**config.mk**
```make
export PLATFORM = asap7
export DESIGN_NAME = syscall_console_unit_flat
export DESIGN_NICKNAME = d
export VERILOG_FILES = /design/src/rtl/syscall_console_if.sv /design/src/rtl/syscall_console_unit.sv /design/src/flat_wrapper.sv
export SDC_FILE = /design/constraint.sdc
export NUM_CORES = 1
export LEC_CHECK = 0
export ABC_AREA = 1
export BUFFER_PORTS_ARGS = -buffer_cell BUFx2_ASAP7_75t_R
export CAP_MARGIN = 10
export CORE_MARGIN = 1
export CORE_UTILIZATION = 30
export CORNER = WC
export DETAILED_ROUTE_END_ITERATION = 8
export HOLD_SLACK_MARGIN = 15.0
export REMOVE_ABC_BUFFERS = 1
export SLEW_MARGIN = 20
export SYNTH_ARGS = -nofsm -noshare
export SYNTH_HDL_FRONTEND = slang
export SYNTH_SLANG_ARGS = --single-unit
```
**constraint.sdc**
```tcl
# times in ps, capacitances in fF
create_clock -name clk -period 480 [get_ports clk]
set_clock_uncertainty 15 [all_clocks]
set_input_delay 48 -clock clk [delete_from_list [all_inputs] [get_ports clk]]
set_output_delay 48 -clock clk [all_outputs]
set_load 1 [all_outputs]
```
**src/rtl/syscall_console_if.sv**
```systemverilog
// Syscall request, data-memory read port and console byte stream between the CPU and syscall_console_unit.
interface syscall_console_if #(
    parameter int unsigned ADDR_W = 32
);
    logic              req_valid;
    logic [31:0]       req_v0;
    logic [31:0]       req_a0;
    logic              busy;
    logic              done;
    logic              err;
    logic              halted;
    logic              mem_rd_en;
    logic [ADDR_W-1:0] mem_addr;
    logic [31:0]       mem_rdata;
    logic              char_valid;
    logic [7:0]        char_data;
    logic              char_ready;
    logic [31:0]       chars_printed;

    modport slave (
        input  req_valid, req_v0, req_a0, mem_rdata, char_ready,
        output busy, done, err, halted, mem_rd_en, mem_addr,
               char_valid, char_data, chars_printed
    );

    modport master (
        output req_valid, req_v0, req_a0, mem_rdata, char_ready,
        input  busy, done, err, halted, mem_rd_en, mem_addr,
               char_valid, char_data, chars_printed
    );
endinterface

```
**src/rtl/syscall_console_unit.sv**
```systemverilog
// Services print_char / print_hex / print_string / exit syscalls: stalls the pipeline,
// walks data memory for strings and streams ASCII bytes to a console sink.
module syscall_console_unit #(
    parameter int unsigned MAX_STR_LEN = 256,
    parameter int unsigned ADDR_W      = 32
) (
    input logic              clk,
    input logic              reset,
    syscall_console_if.slave bus
);
    localparam int unsigned LEN_W = $clog2(MAX_STR_LEN + 1);
    localparam logic [31:0] CODE_STR  = 32'd4;
    localparam logic [31:0] CODE_EXIT = 32'd10;
    localparam logic [31:0] CODE_CHAR = 32'd11;
    localparam logic [31:0] CODE_HEX  = 32'd34;

    typedef enum logic [2:0] {
        S_IDLE, S_FETCH, S_WAIT, S_EMIT, S_HEX, S_DONE, S_HALT
    } state_t;

    state_t            state, state_n;
    logic              is_str, is_str_n;
    logic [ADDR_W-1:0] ptr, ptr_n;
    logic [LEN_W-1:0]  len, len_n;
    logic [31:0]       word, word_n;
    logic [27:0]       hexval, hexval_n;
    logic [2:0]        nib_cnt, nib_cnt_n;
    logic              done, done_n;
    logic              err, err_n;
    logic              halted, halted_n;
    logic              mem_rd_en, mem_rd_en_n;
    logic [ADDR_W-1:0] mem_addr, mem_addr_n;
    logic              char_valid, char_valid_n;
    logic [7:0]        char_data, char_data_n;
    logic [31:0]       count, count_n;

    logic              hs;
    logic [ADDR_W-1:0] ptr_inc;
    logic [LEN_W-1:0]  len_inc;
    logic [7:0]        mem_byte;
    logic [7:0]        buf_byte;

    function automatic logic [7:0] hex_ascii(input logic [3:0] n);
        return (n < 4'd10) ? 8'h30 + {4'h0, n} : 8'h57 + {4'h0, n};
    endfunction

    assign hs       = char_valid && bus.char_ready;
    assign ptr_inc  = ptr + ADDR_W'(1);
    assign len_inc  = len + LEN_W'(1);
    assign mem_byte = bus.mem_rdata[{ptr[1:0], 3'b000} +: 8];
    assign buf_byte = word[{ptr_inc[1:0], 3'b000} +: 8];

    assign bus.busy = ((state != S_IDLE) && (state != S_HALT)) ||
                      ((state == S_IDLE) && bus.req_valid && !halted);
    assign bus.done          = done;
    assign bus.err           = err;
    assign bus.halted        = halted;
    assign bus.mem_rd_en     = mem_rd_en;
    assign bus.mem_addr      = mem_addr;
    assign bus.char_valid    = char_valid;
    assign bus.char_data     = char_data;
    assign bus.chars_printed = count;

    always_ff @(posedge clk) begin
        if (reset) begin
            state      <= S_IDLE;
            is_str     <= 1'b0;
            ptr        <= '0;
            len        <= '0;
            word       <= '0;
            hexval     <= '0;
            nib_cnt    <= '0;
            done       <= 1'b0;
            err        <= 1'b0;
            halted     <= 1'b0;
            mem_rd_en  <= 1'b0;
            mem_addr   <= '0;
            char_valid <= 1'b0;
            char_data  <= '0;
            count      <= '0;
        end else begin
            state      <= state_n;
            is_str     <= is_str_n;
            ptr        <= ptr_n;
            len        <= len_n;
            word       <= word_n;
            hexval     <= hexval_n;
            nib_cnt    <= nib_cnt_n;
            done       <= done_n;
            err        <= err_n;
            halted     <= halted_n;
            mem_rd_en  <= mem_rd_en_n;
            mem_addr   <= mem_addr_n;
            char_valid <= char_valid_n;
            char_data  <= char_data_n;
            count      <= count_n;
        end
    end

    // Next-state and next register values; outputs are registered one state ahead.
    always_comb begin
        state_n      = state;
        is_str_n     = is_str;
        ptr_n        = ptr;
        len_n        = len;
        word_n       = word;
        hexval_n     = hexval;
        nib_cnt_n    = nib_cnt;
        done_n       = 1'b0;
        err_n        = err;
        halted_n     = halted;
        mem_rd_en_n  = 1'b0;
        mem_addr_n   = mem_addr;
        char_valid_n = char_valid;
        char_data_n  = char_data;
        count_n      = count;

        unique case (state)
            S_IDLE: begin
                if (bus.req_valid && !halted) begin
                    case (bus.req_v0)
                        CODE_CHAR: begin
                            state_n      = S_EMIT;
                            is_str_n     = 1'b0;
                            char_valid_n = 1'b1;
                            char_data_n  = bus.req_a0[7:0];
                        end
                        CODE_HEX: begin
                            state_n      = S_HEX;
                            hexval_n     = bus.req_a0[27:0];
                            nib_cnt_n    = '0;
                            char_valid_n = 1'b1;
                            char_data_n  = hex_ascii(bus.req_a0[31:28]);
                        end
                        CODE_STR: begin
                            state_n     = S_FETCH;
                            is_str_n    = 1'b1;
                            ptr_n       = ADDR_W'(bus.req_a0);
                            len_n       = '0;
                            mem_rd_en_n = 1'b1;
                            mem_addr_n  = {bus.req_a0[ADDR_W-1:2], 2'b00};
                        end
                        CODE_EXIT: begin
                            state_n  = S_HALT;
                            halted_n = 1'b1;
                            done_n   = 1'b1;
                        end
                        default: begin
                            state_n = S_DONE;
                            err_n   = 1'b1;
                            done_n  = 1'b1;
                        end
                    endcase
                end
            end
            S_FETCH: state_n = S_WAIT;
            S_WAIT: begin
                word_n = bus.mem_rdata;
                if ((mem_byte == 8'h00) || (len == LEN_W'(MAX_STR_LEN))) begin
                    state_n = S_DONE;
                    done_n  = 1'b1;
                end else begin
                    state_n      = S_EMIT;
                    char_valid_n = 1'b1;
                    char_data_n  = mem_byte;
                end
            end
            S_EMIT: begin
                if (hs) begin
                    count_n      = count + 32'd1;
                    char_valid_n = 1'b0;
                    if (!is_str) begin
                        state_n = S_DONE;
                        done_n  = 1'b1;
                    end else begin
                        ptr_n = ptr_inc;
                        len_n = len_inc;
                        // Crossing into the next word needs a memory read; otherwise reuse the buffer.
                        if (ptr_inc[1:0] == 2'b00) begin
                            state_n     = S_FETCH;
                            mem_rd_en_n = 1'b1;
                            mem_addr_n  = {ptr_inc[ADDR_W-1:2], 2'b00};
                        end else if ((buf_byte == 8'h00) || (len_inc == LEN_W'(MAX_STR_LEN))) begin
                            state_n = S_DONE;
                            done_n  = 1'b1;
                        end else begin
                            char_valid_n = 1'b1;
                            char_data_n  = buf_byte;
                        end
                    end
                end
            end
            S_HEX: begin
                if (hs) begin
                    count_n = count + 32'd1;
                    if (nib_cnt == 3'd7) begin
                        state_n      = S_DONE;
                        char_valid_n = 1'b0;
                        done_n       = 1'b1;
                    end else begin
                        nib_cnt_n   = nib_cnt + 3'd1;
                        hexval_n    = {hexval[23:0], 4'h0};
                        char_data_n = hex_ascii(hexval[27:24]);
                    end
                end
            end
            S_DONE:  state_n = S_IDLE;
            S_HALT:  state_n = S_HALT;
            default: state_n = S_IDLE;
        endcase
    end
endmodule
```
**src/flat_wrapper.sv**
```systemverilog
// flat-port wrapper written by rule: the top's interface ports become plain ports
module syscall_console_unit_flat 
#(
    parameter int unsigned MAX_STR_LEN = 256,
    parameter int unsigned ADDR_W      = 32
)
  (clk, reset, bus_req_valid, bus_req_v0, bus_req_a0, bus_mem_rdata, bus_char_ready, bus_busy, bus_done, bus_err, bus_halted, bus_mem_rd_en, bus_mem_addr, bus_char_valid, bus_char_data, bus_chars_printed);
  syscall_console_if #(.ADDR_W(ADDR_W)) bus_i ();
  input logic clk;
  input logic reset;
  input wire logic [$bits(bus_i.req_valid)-1:0] bus_req_valid;
  input wire logic [$bits(bus_i.req_v0)-1:0] bus_req_v0;
  input wire logic [$bits(bus_i.req_a0)-1:0] bus_req_a0;
  input wire logic [$bits(bus_i.mem_rdata)-1:0] bus_mem_rdata;
  input wire logic [$bits(bus_i.char_ready)-1:0] bus_char_ready;
  output wire logic [$bits(bus_i.busy)-1:0] bus_busy;
  output wire logic [$bits(bus_i.done)-1:0] bus_done;
  output wire logic [$bits(bus_i.err)-1:0] bus_err;
  output wire logic [$bits(bus_i.halted)-1:0] bus_halted;
  output wire logic [$bits(bus_i.mem_rd_en)-1:0] bus_mem_rd_en;
  output wire logic [$bits(bus_i.mem_addr)-1:0] bus_mem_addr;
  output wire logic [$bits(bus_i.char_valid)-1:0] bus_char_valid;
  output wire logic [$bits(bus_i.char_data)-1:0] bus_char_data;
  output wire logic [$bits(bus_i.chars_printed)-1:0] bus_chars_printed;
  assign bus_i.req_valid = bus_req_valid;
  assign bus_i.req_v0 = bus_req_v0;
  assign bus_i.req_a0 = bus_req_a0;
  assign bus_i.mem_rdata = bus_mem_rdata;
  assign bus_i.char_ready = bus_char_ready;
  assign bus_busy = bus_i.busy;
  assign bus_done = bus_i.done;
  assign bus_err = bus_i.err;
  assign bus_halted = bus_i.halted;
  assign bus_mem_rd_en = bus_i.mem_rd_en;
  assign bus_mem_addr = bus_i.mem_addr;
  assign bus_char_valid = bus_i.char_valid;
  assign bus_char_data = bus_i.char_data;
  assign bus_chars_printed = bus_i.chars_printed;
  syscall_console_unit #(.MAX_STR_LEN(MAX_STR_LEN), .ADDR_W(ADDR_W)) u_core (.clk(clk), .reset(reset), .bus(bus_i));
endmodule
```
Word-level counts from Yosys, hierarchy flattened
Index checks and enable logic that the tools add are counted.
W data, S select, Z words.
{"block": "op_classes", "n_eq_ne": 28, "n_reduce_logical": 32, "bitwise": 1, "n_lt_le_gt_ge": 2, "shift": 2, "muxes": 75, "add_sub_neg": 8}
{"operator": "$mux W32", "count": 9}
{"operator": "$pmux W32 S2", "count": 2}
{"operator": "$mux W28", "count": 4}
{"operator": "$mux W8", "count": 10}
{"operator": "$add A32 B1 Y32 const B", "count": 2}
{"operator": "$eq A32 B4 Y1 const B", "count": 2}
{"operator": "$shiftx A32 B6 Y8", "count": 2}
{"operator": "$pmux W28 S2", "count": 1}
{"operator": "$mux W3", "count": 12}
{"operator": "$mux W9", "count": 4}
{"operator": "$eq A32 B3 Y1 const B", "count": 1}
{"operator": "$eq A32 B6 Y1 const B", "count": 1}
{"operator": "$pmux W8 S4", "count": 1}
{"operator": "$mux W1", "count": 23}
{"operator": "$eq A9 B9 Y1 const B", "count": 2}
{"operator": "$pmux W3 S6", "count": 1}
{"operator": "$pmux W9 S2", "count": 1}
{"operator": "$add A7 B4 Y8 const A", "count": 2}
{"operator": "$logic_not A8 Y1", "count": 2}
{"operator": "$ne A2 B2 Y1 const B", "count": 8}
{"operator": "$pmux W8 S2", "count": 1}
{"operator": "$reduce_and A5 Y1", "count": 3}
{"operator": "$add A6 B4 Y7 const A", "count": 2}
{"operator": "$pmux W3 S4", "count": 1}
{"operator": "other kinds (29)", "count": 51}
{"block": "word_totals", "inputBits": 100, "regBits": 185, "elab_cells": 163}

Longest topological paths before layout
Gate-level depths: netlist of the first run.
{"block": "logic_depth", "ltp_word": 9, "mapped_depth": 14, "ltp_nobuf": 12}

Least setup slack after synthesis of the first run
OpenSTA, ideal clock, no wires.
{"block": "synth_timing", "kind": "register to register", "startpoint": "register u_core.state[2]", "endpoint": "register u_core.ptr[12]", "slack_ps": -56.0, "required_ps": 436.5, "period_less_slack_ps": 536.0, "stages_incl_launch_ff": 12, "t_arrival_ps": 492.5, "cell_sequence": "DFFHQNx1 INVx3 NOR2x2 NAND2x1 AO21x1 AND2x2 OAI21x1 NOR2x2 INVx2 BUFx3 AOI21x1 OA21x2"}
{"block": "synth_via", "elab_chain_len": 3, "elab_cells_between_ends": 9}
{"element": "start, declared", "line_no": "syscall_console_unit.sv:21", "rtl": "state_t state, state_n;"}
{"element": "start signal, assigned", "line_no": "syscall_console_unit.sv:82", "rtl": "state <= state_n;"}
{"element": "$eq A3 B2 Y1 / $logic_not A3 Y1 (equally long branches)", "line_no": "syscall_console_unit.sv:118", "rtl": "unique case (state)"}
{"element": "$ne A2 B1 Y1 (no source line) (tied with other cells)"}
{"element": "$reduce_and A5 Y1 (no source line)"}
{"element": "end signal, assigned", "line_no": "syscall_console_unit.sv:84", "rtl": "ptr <= ptr_n;"}
{"element": "end, declared", "line_no": "syscall_console_unit.sv:23", "rtl": "logic [ADDR_W-1:0] ptr, ptr_n;"}
Parallel ways exist; a longest one is shown, timed or not.
A chain may end at the register's enable or synchronous reset.

Worst setup path in the final report of the first run
{"block": "layout_timing", "startpoint": "register u_core.state[1]", "endpoint": "register u_core.mem_addr[13] (netlist: u_core.bus.mem_addr[13])"}
{"block": "layout_via", "elab_chain_len": 3, "elab_cells_between_ends": 10}
{"element": "$eq A3 B2 Y1 / $logic_not A3 Y1 (equally long branches)", "line_no": "syscall_console_unit.sv:118"}
{"element": "$ne A2 B1 Y1 (no source line) (tied with other cells)"}
{"element": "$reduce_and A6 Y1 (no source line)"}
{"element": "end signal, assigned", "line_no": "syscall_console_unit.sv:93", "rtl": "mem_addr <= mem_addr_n;"}
{"element": "end, declared", "line_no": "syscall_console_unit.sv:32", "rtl": "logic [ADDR_W-1:0] mem_addr, mem_addr_n;"}
Parallel ways exist; a longest one is shown, timed or not.

==> metrics.csv, run 1 <==
metric,value,unit
chip width,25.67,um
final net count,2026,
# port buffers,175,
R2R cell count,12,
Iter 0 DRT Violations,253,
first-pass GRT wire length,6.862,mm
top fanout value on the critical path,4,
"Warnings, synthesis",1,
Antenna diodes,0,
Worst Hold Class,in -> reg,
post-place instance area,195.1,um2
H-tree Lvls,4,
pin count of the biggest net entering global routing,69,
CP arrival,598,ps
final hold vios,0,
Lkg Pwr,3189,nW
DR pass1 iterations,4,
Setup Crit Path Kind,reg -> reg,
CP Launch Type,flip-flop,
status,finished with violations,
final wirelength,4.514,mm
Post-Layout Inst Area,228.8,um2
Ports,178,
number of synthesized register bits,183,
reg2reg start,u_core.state[1],
area grow syn2layout,36.10,%
"Slew Viols, Final",0,
crit end category,flip-flop,
Hold EP,u_core.bus.halted,
Final Critical Period,519.0,ps
Total GRT Usage,0.08193,
Num CTS Buffers,17,
GP Congestion,0.5568,
max frequency,1.927,GHz
Final Power,2.409,mW
pwr/cell area,10530,nW/um2
Vias,14170,
vias in the first global route,13420,
clk sink count,183,
synthesized cell area,168.1,um2
worst setup margin,-39.00,ps
Final Cycle Share,1.081,
Worst VDD drop,0.003562,V
Die H,25.67,um
FF-to-FF End,u_core.bus.mem_addr[13],
"most common cell after layout, fill and taps aside",BUFx2,
failing checks,negative setup slack,
relative slew slack,0.2923,
reg2reg setup slack,-39,ps
vias per cell,6.712,
Cell Rows,87,
Final TNS setup,-2230,ps
share of flip-flops with an asynchronous set or reset,0,
sequential area share after synthesis,0.3174,
share of layout cells above drive strength 1,0.4414,
slew at the pin closest to its max-slew limit,226.5,ps
clk slew on worst S/H paths,19,ps
wire per inst,2.138,um
Hold Path Stages,5,
DRC viols,0,
Die Area,659.0,um2
latest clock arrival within the worst-skew pair,122,ps
Final Setup Violations,123,
Syn Area/Cell,0.1186,um2
WP data required,559,ps
Synth Instances,1418,
most frequent cells in the layout,"BUFx2 (456), DFFHQNx1 (181), AOI21x1 (166)",
unrepaired setup endpoints after global routing,yes,
worst hold start,bus_req_v0[0],
Core Region,554.3,um2
Max Cap Violations,0,
hold_ws,26.32,ps
HPWL after detailed placement,3.382,mm
Synth Flop Type,DFFHQNx1,
Detail Route Antenna Nets,0,
maximum clock path buffer count,2,
GR Overflow Total,0,
Unique masters post-synth,36,
clock tree from TritonCTS,built,
Starting Density,0.3033,
CTS root buf,BUFx8,
## cells in the mapped netlist, drive strengths merged (4+ instances only)
cell,count,share of area
AND4,7,0.0042
OA21,107,0.065
BUF,80,0.038
XOR2,11,0.010
AND3,62,0.032
AOI211,14,0.015
OR3,26,0.014
NAND2,133,0.070
AOI21,166,0.12
DFFHQN,183,0.32
INV,178,0.047
OAI22,7,0.0061
OAI21,99,0.069
NAND3,20,0.019
AO21,100,0.052
NOR2,157,0.084
AND2,47,0.025
NOR3,4,0.0046
## stage by stage
stage            util  setup WS (ps)  std cells
6_report       0.4127         -39.00       2111
5_1_grt        0.4127         -55.77       2111
4_1_cts        0.4001         -35.25       2083
3_5_place_dp   0.3519         -30.93       1861
3_3_place_gp   0.3519         -26.28       1861
2_1_floorplan       -         -495.8       1339
## flip-flops by register name (all words and copies together) (netlist names)
name	cells
u_core.bus.err	1
u_core.state	3
u_core.bus.halted	1
u_core.hexval	28
u_core.bus.mem_rd_en	1
u_core.ptr	32
u_core.len	9
u_core.nib_cnt	3
u_core.bus.char_data	8
u_core.bus.chars_printed	32
u_core.bus.mem_addr	30
u_core.bus.char_valid	1
u_core.is_str	1
u_core.bus.done	1
u_core.word	32
## where the power goes
part / internal (mW) / switching [mW] / total, mW / leakage (nW)
Sequential: 0.564 / 0.0693 / 0.634 / 483
Clock: 0.257 / 0.146 / 0.403 / 162
Combinational: 0.674 / 0.695 / 1.37 / 2540
## logic make-up (layout without fill, tap and decap cells)
kind of cell / after synthesis / in the layout / share of synthesized area
AO/OA/AOI/OAI: 502 / 502 / 0.3294
AND/OR/NAND/NOR: 460 / 460 / 0.2552
buffers and inverters: 258 / 776 / 0.08430
flip-flops: 183 / 183 / 0.3174
XOR/XNOR: 14 / 14 / 0.01336
other: 1 / 2 / 0.0002602
## layout make-up
cell class,instances,area (um2)
tap,174,5.074
fill,2776,325.5
inverter,178,8.296
sequential,183,53.39
multi-input combinational,976,104.4
clock inverter,2,0.2041
clock buffer,28,7.407
tie,2,0.08748
timing repair buffer,568,49.92
## critical path, stage by stage (launching register included)
cell,delay (ps)
DFFHQNx1,103
BUFx3,46
NOR2x2,21
NAND2x2,20
AO21x1,40
AND2x4,32
OAI21x1,18
NOR2x2,42
NAND2x2,43
BUFx6f,42
BUFx12f,29
OAI21x1,17
AOI21x1,26
## worst max-delay path by stage
stage / startpoint / end / slack [ps] / depth (start not counted)
2_1_floorplan: u_core.ptr[0] / u_core.bus.char_data[0] / -496 / 11
3_3_place_gp: u_core.state[1] / u_core.bus.char_data[1] / -26 / 12
3_5_place_dp: u_core.ptr[0] / u_core.bus.char_valid / -31 / 12
4_1_cts: u_core.ptr[0] / u_core.bus.char_data[1] / -35 / 15
5_1_grt: u_core.ptr[0] / u_core.bus.char_data[3] / -56 / 13
6_report: u_core.state[1] / u_core.bus.mem_addr[13] / -39 / 12
## per-layer routing
| metal | track usage | up-vias | share of wire | routed length [um] |
|---|---|---|---|---|
| M7 | 0 | - | 0 | 0 |
| M6 | 0 | 0 | 0 | 0 |
| M5 | 0.02442 | 0 | 0.031 | 140 |
| M4 | 0.02646 | 152 | 0.079 | 355 |
| M3 | 0.1660 | 683 | 0.49 | 2218 |
| M2 | 0.1814 | 7654 | 0.40 | 1799 |
| M1 | - | 5680 | - | - |
## repair_timing
item,CTS,global route
setup buffers,22,28
hold buffers,165,1
hold endpoints to repair,126,1
gates resized for setup,116,110
endpoints found under the setup margin,130,139
cloned,7,6
pin swaps,35,71
(Power assumes the default switching activity.)
==> inputs of run 2 (changes only) <==
Settings changed: BUFFER_PORTS_ARGS -buffer_cell BUFx2_ASAP7_75t_R to default, DONT_BUFFER_PORTS from default to 1, SETUP_SLACK_MARGIN from default to 40.0.
==> metrics.csv, run 2 (synthesized netlist as in run 1, its figures left out) <==
metric,value,unit,change
Iter 0 DRT Violations,181,,-28%
# port buffers,0,,-100%
number of fill cells,2698,,-2.8%
pwr/cell area,10440,nW/um2,-0.86%
Reg area,53.39,um2,unchanged
Final Critical Period,511.4,ps,-7.578 ps
Num CTS Buffers,17,,unchanged
clk slew on worst S/H paths,22,ps,+3 ps
Post-Layout Inst Area,223.7,um2,-2.2%
Die H,25.67,um,unchanged
first-pass GRT wire length,7.001,mm,+2.0%
combinational power share,0.552,,-0.018
Vias,13850,,-2.2%
worst setup margin,-31.42,ps,+7.578 ps
Net Switching,0.9168,mW,+0.71%
Lkg Pwr,3023,nW,-5.2%
final hold vios,0,,unchanged
Final Cycle Share,1.065,,-0.01579
H-tree Lvls,4,,unchanged
wire per inst,2.335,um,+9.2%
Multi-input gate area,104.8,um2,+0.42%
worst-path cell chain,"NAND2x2, NOR2x2, AND2x4, INVx3, AND2x4, OAI21x1, NOR2x2, BUFx6f, BUFx6f, BUFx12f, OA21x2, OA21x2",,
top fanout value on the critical path,7,,+3
CP max stage cell,DFFHQNx1,,
Ports,178,,unchanged
Total GRT Usage,0.08462,,+0.002687
max frequency,1.955,GHz,+1.5%
Cell Rows,87,,unchanged
Antenna diodes,0,,unchanged
DR pass1 iterations,5,,+1
Final Power,2.336,mW,-3.0%
latest clock arrival within the worst-skew pair,125,ps,+3 ps
Setup Slack @ Placement,-28.56,ps,+2.373 ps
Detail Route Antenna Nets,0,,unchanged
reg2reg setup slack,-31,ps,+8 ps
Hold Path Stages,5,,unchanged
failing checks,negative setup slack,,
area grow syn2layout,33.09,%,
critical path startpoint,u_core.state[1],,
crit-path max cell delay,108,ps,+5 ps
relative slew slack,0.2640,,-0.02835
crit end category,flip-flop,,
chip width,25.67,um,unchanged
R2R cell count,12,,unchanged
WP data required,563,ps,+3 ps
most frequent cells in the layout,"BUFx2 (350), DFFHQNx1 (181), AOI21x1 (166)",,
CP arrival,594,ps,-4 ps
Die Area,659.0,um2,unchanged
CP Launch Type,flip-flop,,
clock tree from TritonCTS,built,,
vias in the first global route,12880,,-4.0%
Final Setup Violations,110,,-11%
Worst Hold Class,in -> reg,,
unrepaired setup endpoints after global routing,yes,,
"Slew Viols, Final",0,,unchanged
clk sink count,183,,unchanged
CTS root buf,BUFx8,,
slew at the pin closest to its max-slew limit,235.5,ps,+9.072 ps
GR Overflow Total,0,,unchanged
sequential share of power,0.272,,+0.009
"most common cell after layout, fill and taps aside",BUFx2,,
final net count,1928,,-4.8%
GP Congestion,0.5747,,+3.2%
maximum clock path buffer count,2,,unchanged
vias per cell,6.874,,+2.4%
status,finished with violations,,
Int Pwr,1.416,mW,-5.3%
worst hold start,bus_req_v0[2],,
Starting Density,0.3033,,unchanged
post-place instance area,181.3,um2,-7.1%
Core Region,554.3,um2,unchanged
Worst VDD drop,0.003515,V,-1.3%
DRC viols,0,,unchanged
clock share of power,0.176,,+0.009
pin count of the biggest net entering global routing,118,,+71%
share of layout cells above drive strength 1,0.4144,,-0.02696
reg2reg start,u_core.state[1],,
final wirelength,4.706,mm,+4.3%
Max Cap Violations,0,,unchanged
Setup Crit Path Kind,reg -> reg,,
HPWL after detailed placement,3.331,mm,-1.5%
switching power share of the total,0.3925,,+0.01464
## run 2: cell count changes in the layout (fill, tap and decap cells not counted), sizes merged
cell	before	now
BUF	596	490
CKINVDC	0	6
INV	180	184
## run 2: timing repair
action / in CTS / in global routing
hold buffers: 183 / 61
endpoints found under the hold margin: 153 / 110
resized for setup: 159 / 74
cloned: 12 / 1
setup buffers: 30 / 18
pin swaps: 101 / 75
setup endpoints to repair: 147 / 166
## run 2: layout make-up
cell class              count  area share
flip-flops and latches    183      0.2386
repair buffers            470      0.1923
multi-input cells         976      0.4686
clock buffers              20     0.02815
clock inverters            12     0.01173
tie cells                   2   0.0003910
well taps                 174     0.02268
inverters                 178     0.03747
## run 2: stage by stage
step | TNS [ps] | hold WS (ps) | utilization | std cells
finish | -1841 | 21.02 | 0.4036 | 2015
global route | -3405 | 17.24 | 0.4036 | 2015
CTS | -1497 | -79.24 | 0.3858 | 1934
detailed placement | -1403 | 49.50 | 0.3271 | 1677
global placement | -1357 | 48.08 | 0.3271 | 1677
floorplan | -59095 | 24.32 | - | 1339
## run 2: metal layers
metal / part of all wire / GRT usage / wire length [um]
M2: 0.38 / 0.1853 / 1790
M3: 0.49 / 0.1673 / 2295
M4: 0.099 / 0.03827 / 465
M5: 0.033 / 0.02170 / 154
M6: 0 / 0 / 0
M7: 0 / 0 / 0
## run 2: worst max-delay path: cells and delay by family (launching register included)
family	cells	cell delay, ps
buf+inv	4	109
compound gates	3	88
simple gates	5	161
flops	1	108
## run 2: worst paths after layout
path,end
hold reg to reg,u_core.ptr[10]
setup reg to reg,u_core.ptr[1]
hold / removal,u_core.bus.halted
setup / recovery,u_core.ptr[1]
## run 2: power groups by stage
stage               sequential [mW]  combinational, mW  clock [mW]
finish                        0.634               1.29       0.411
global route                  0.641               1.35       0.428
CTS                           0.634               1.22       0.416
detailed placement            0.646               1.03           0
global placement              0.645               1.03           0
floorplan                     0.668              0.756           0
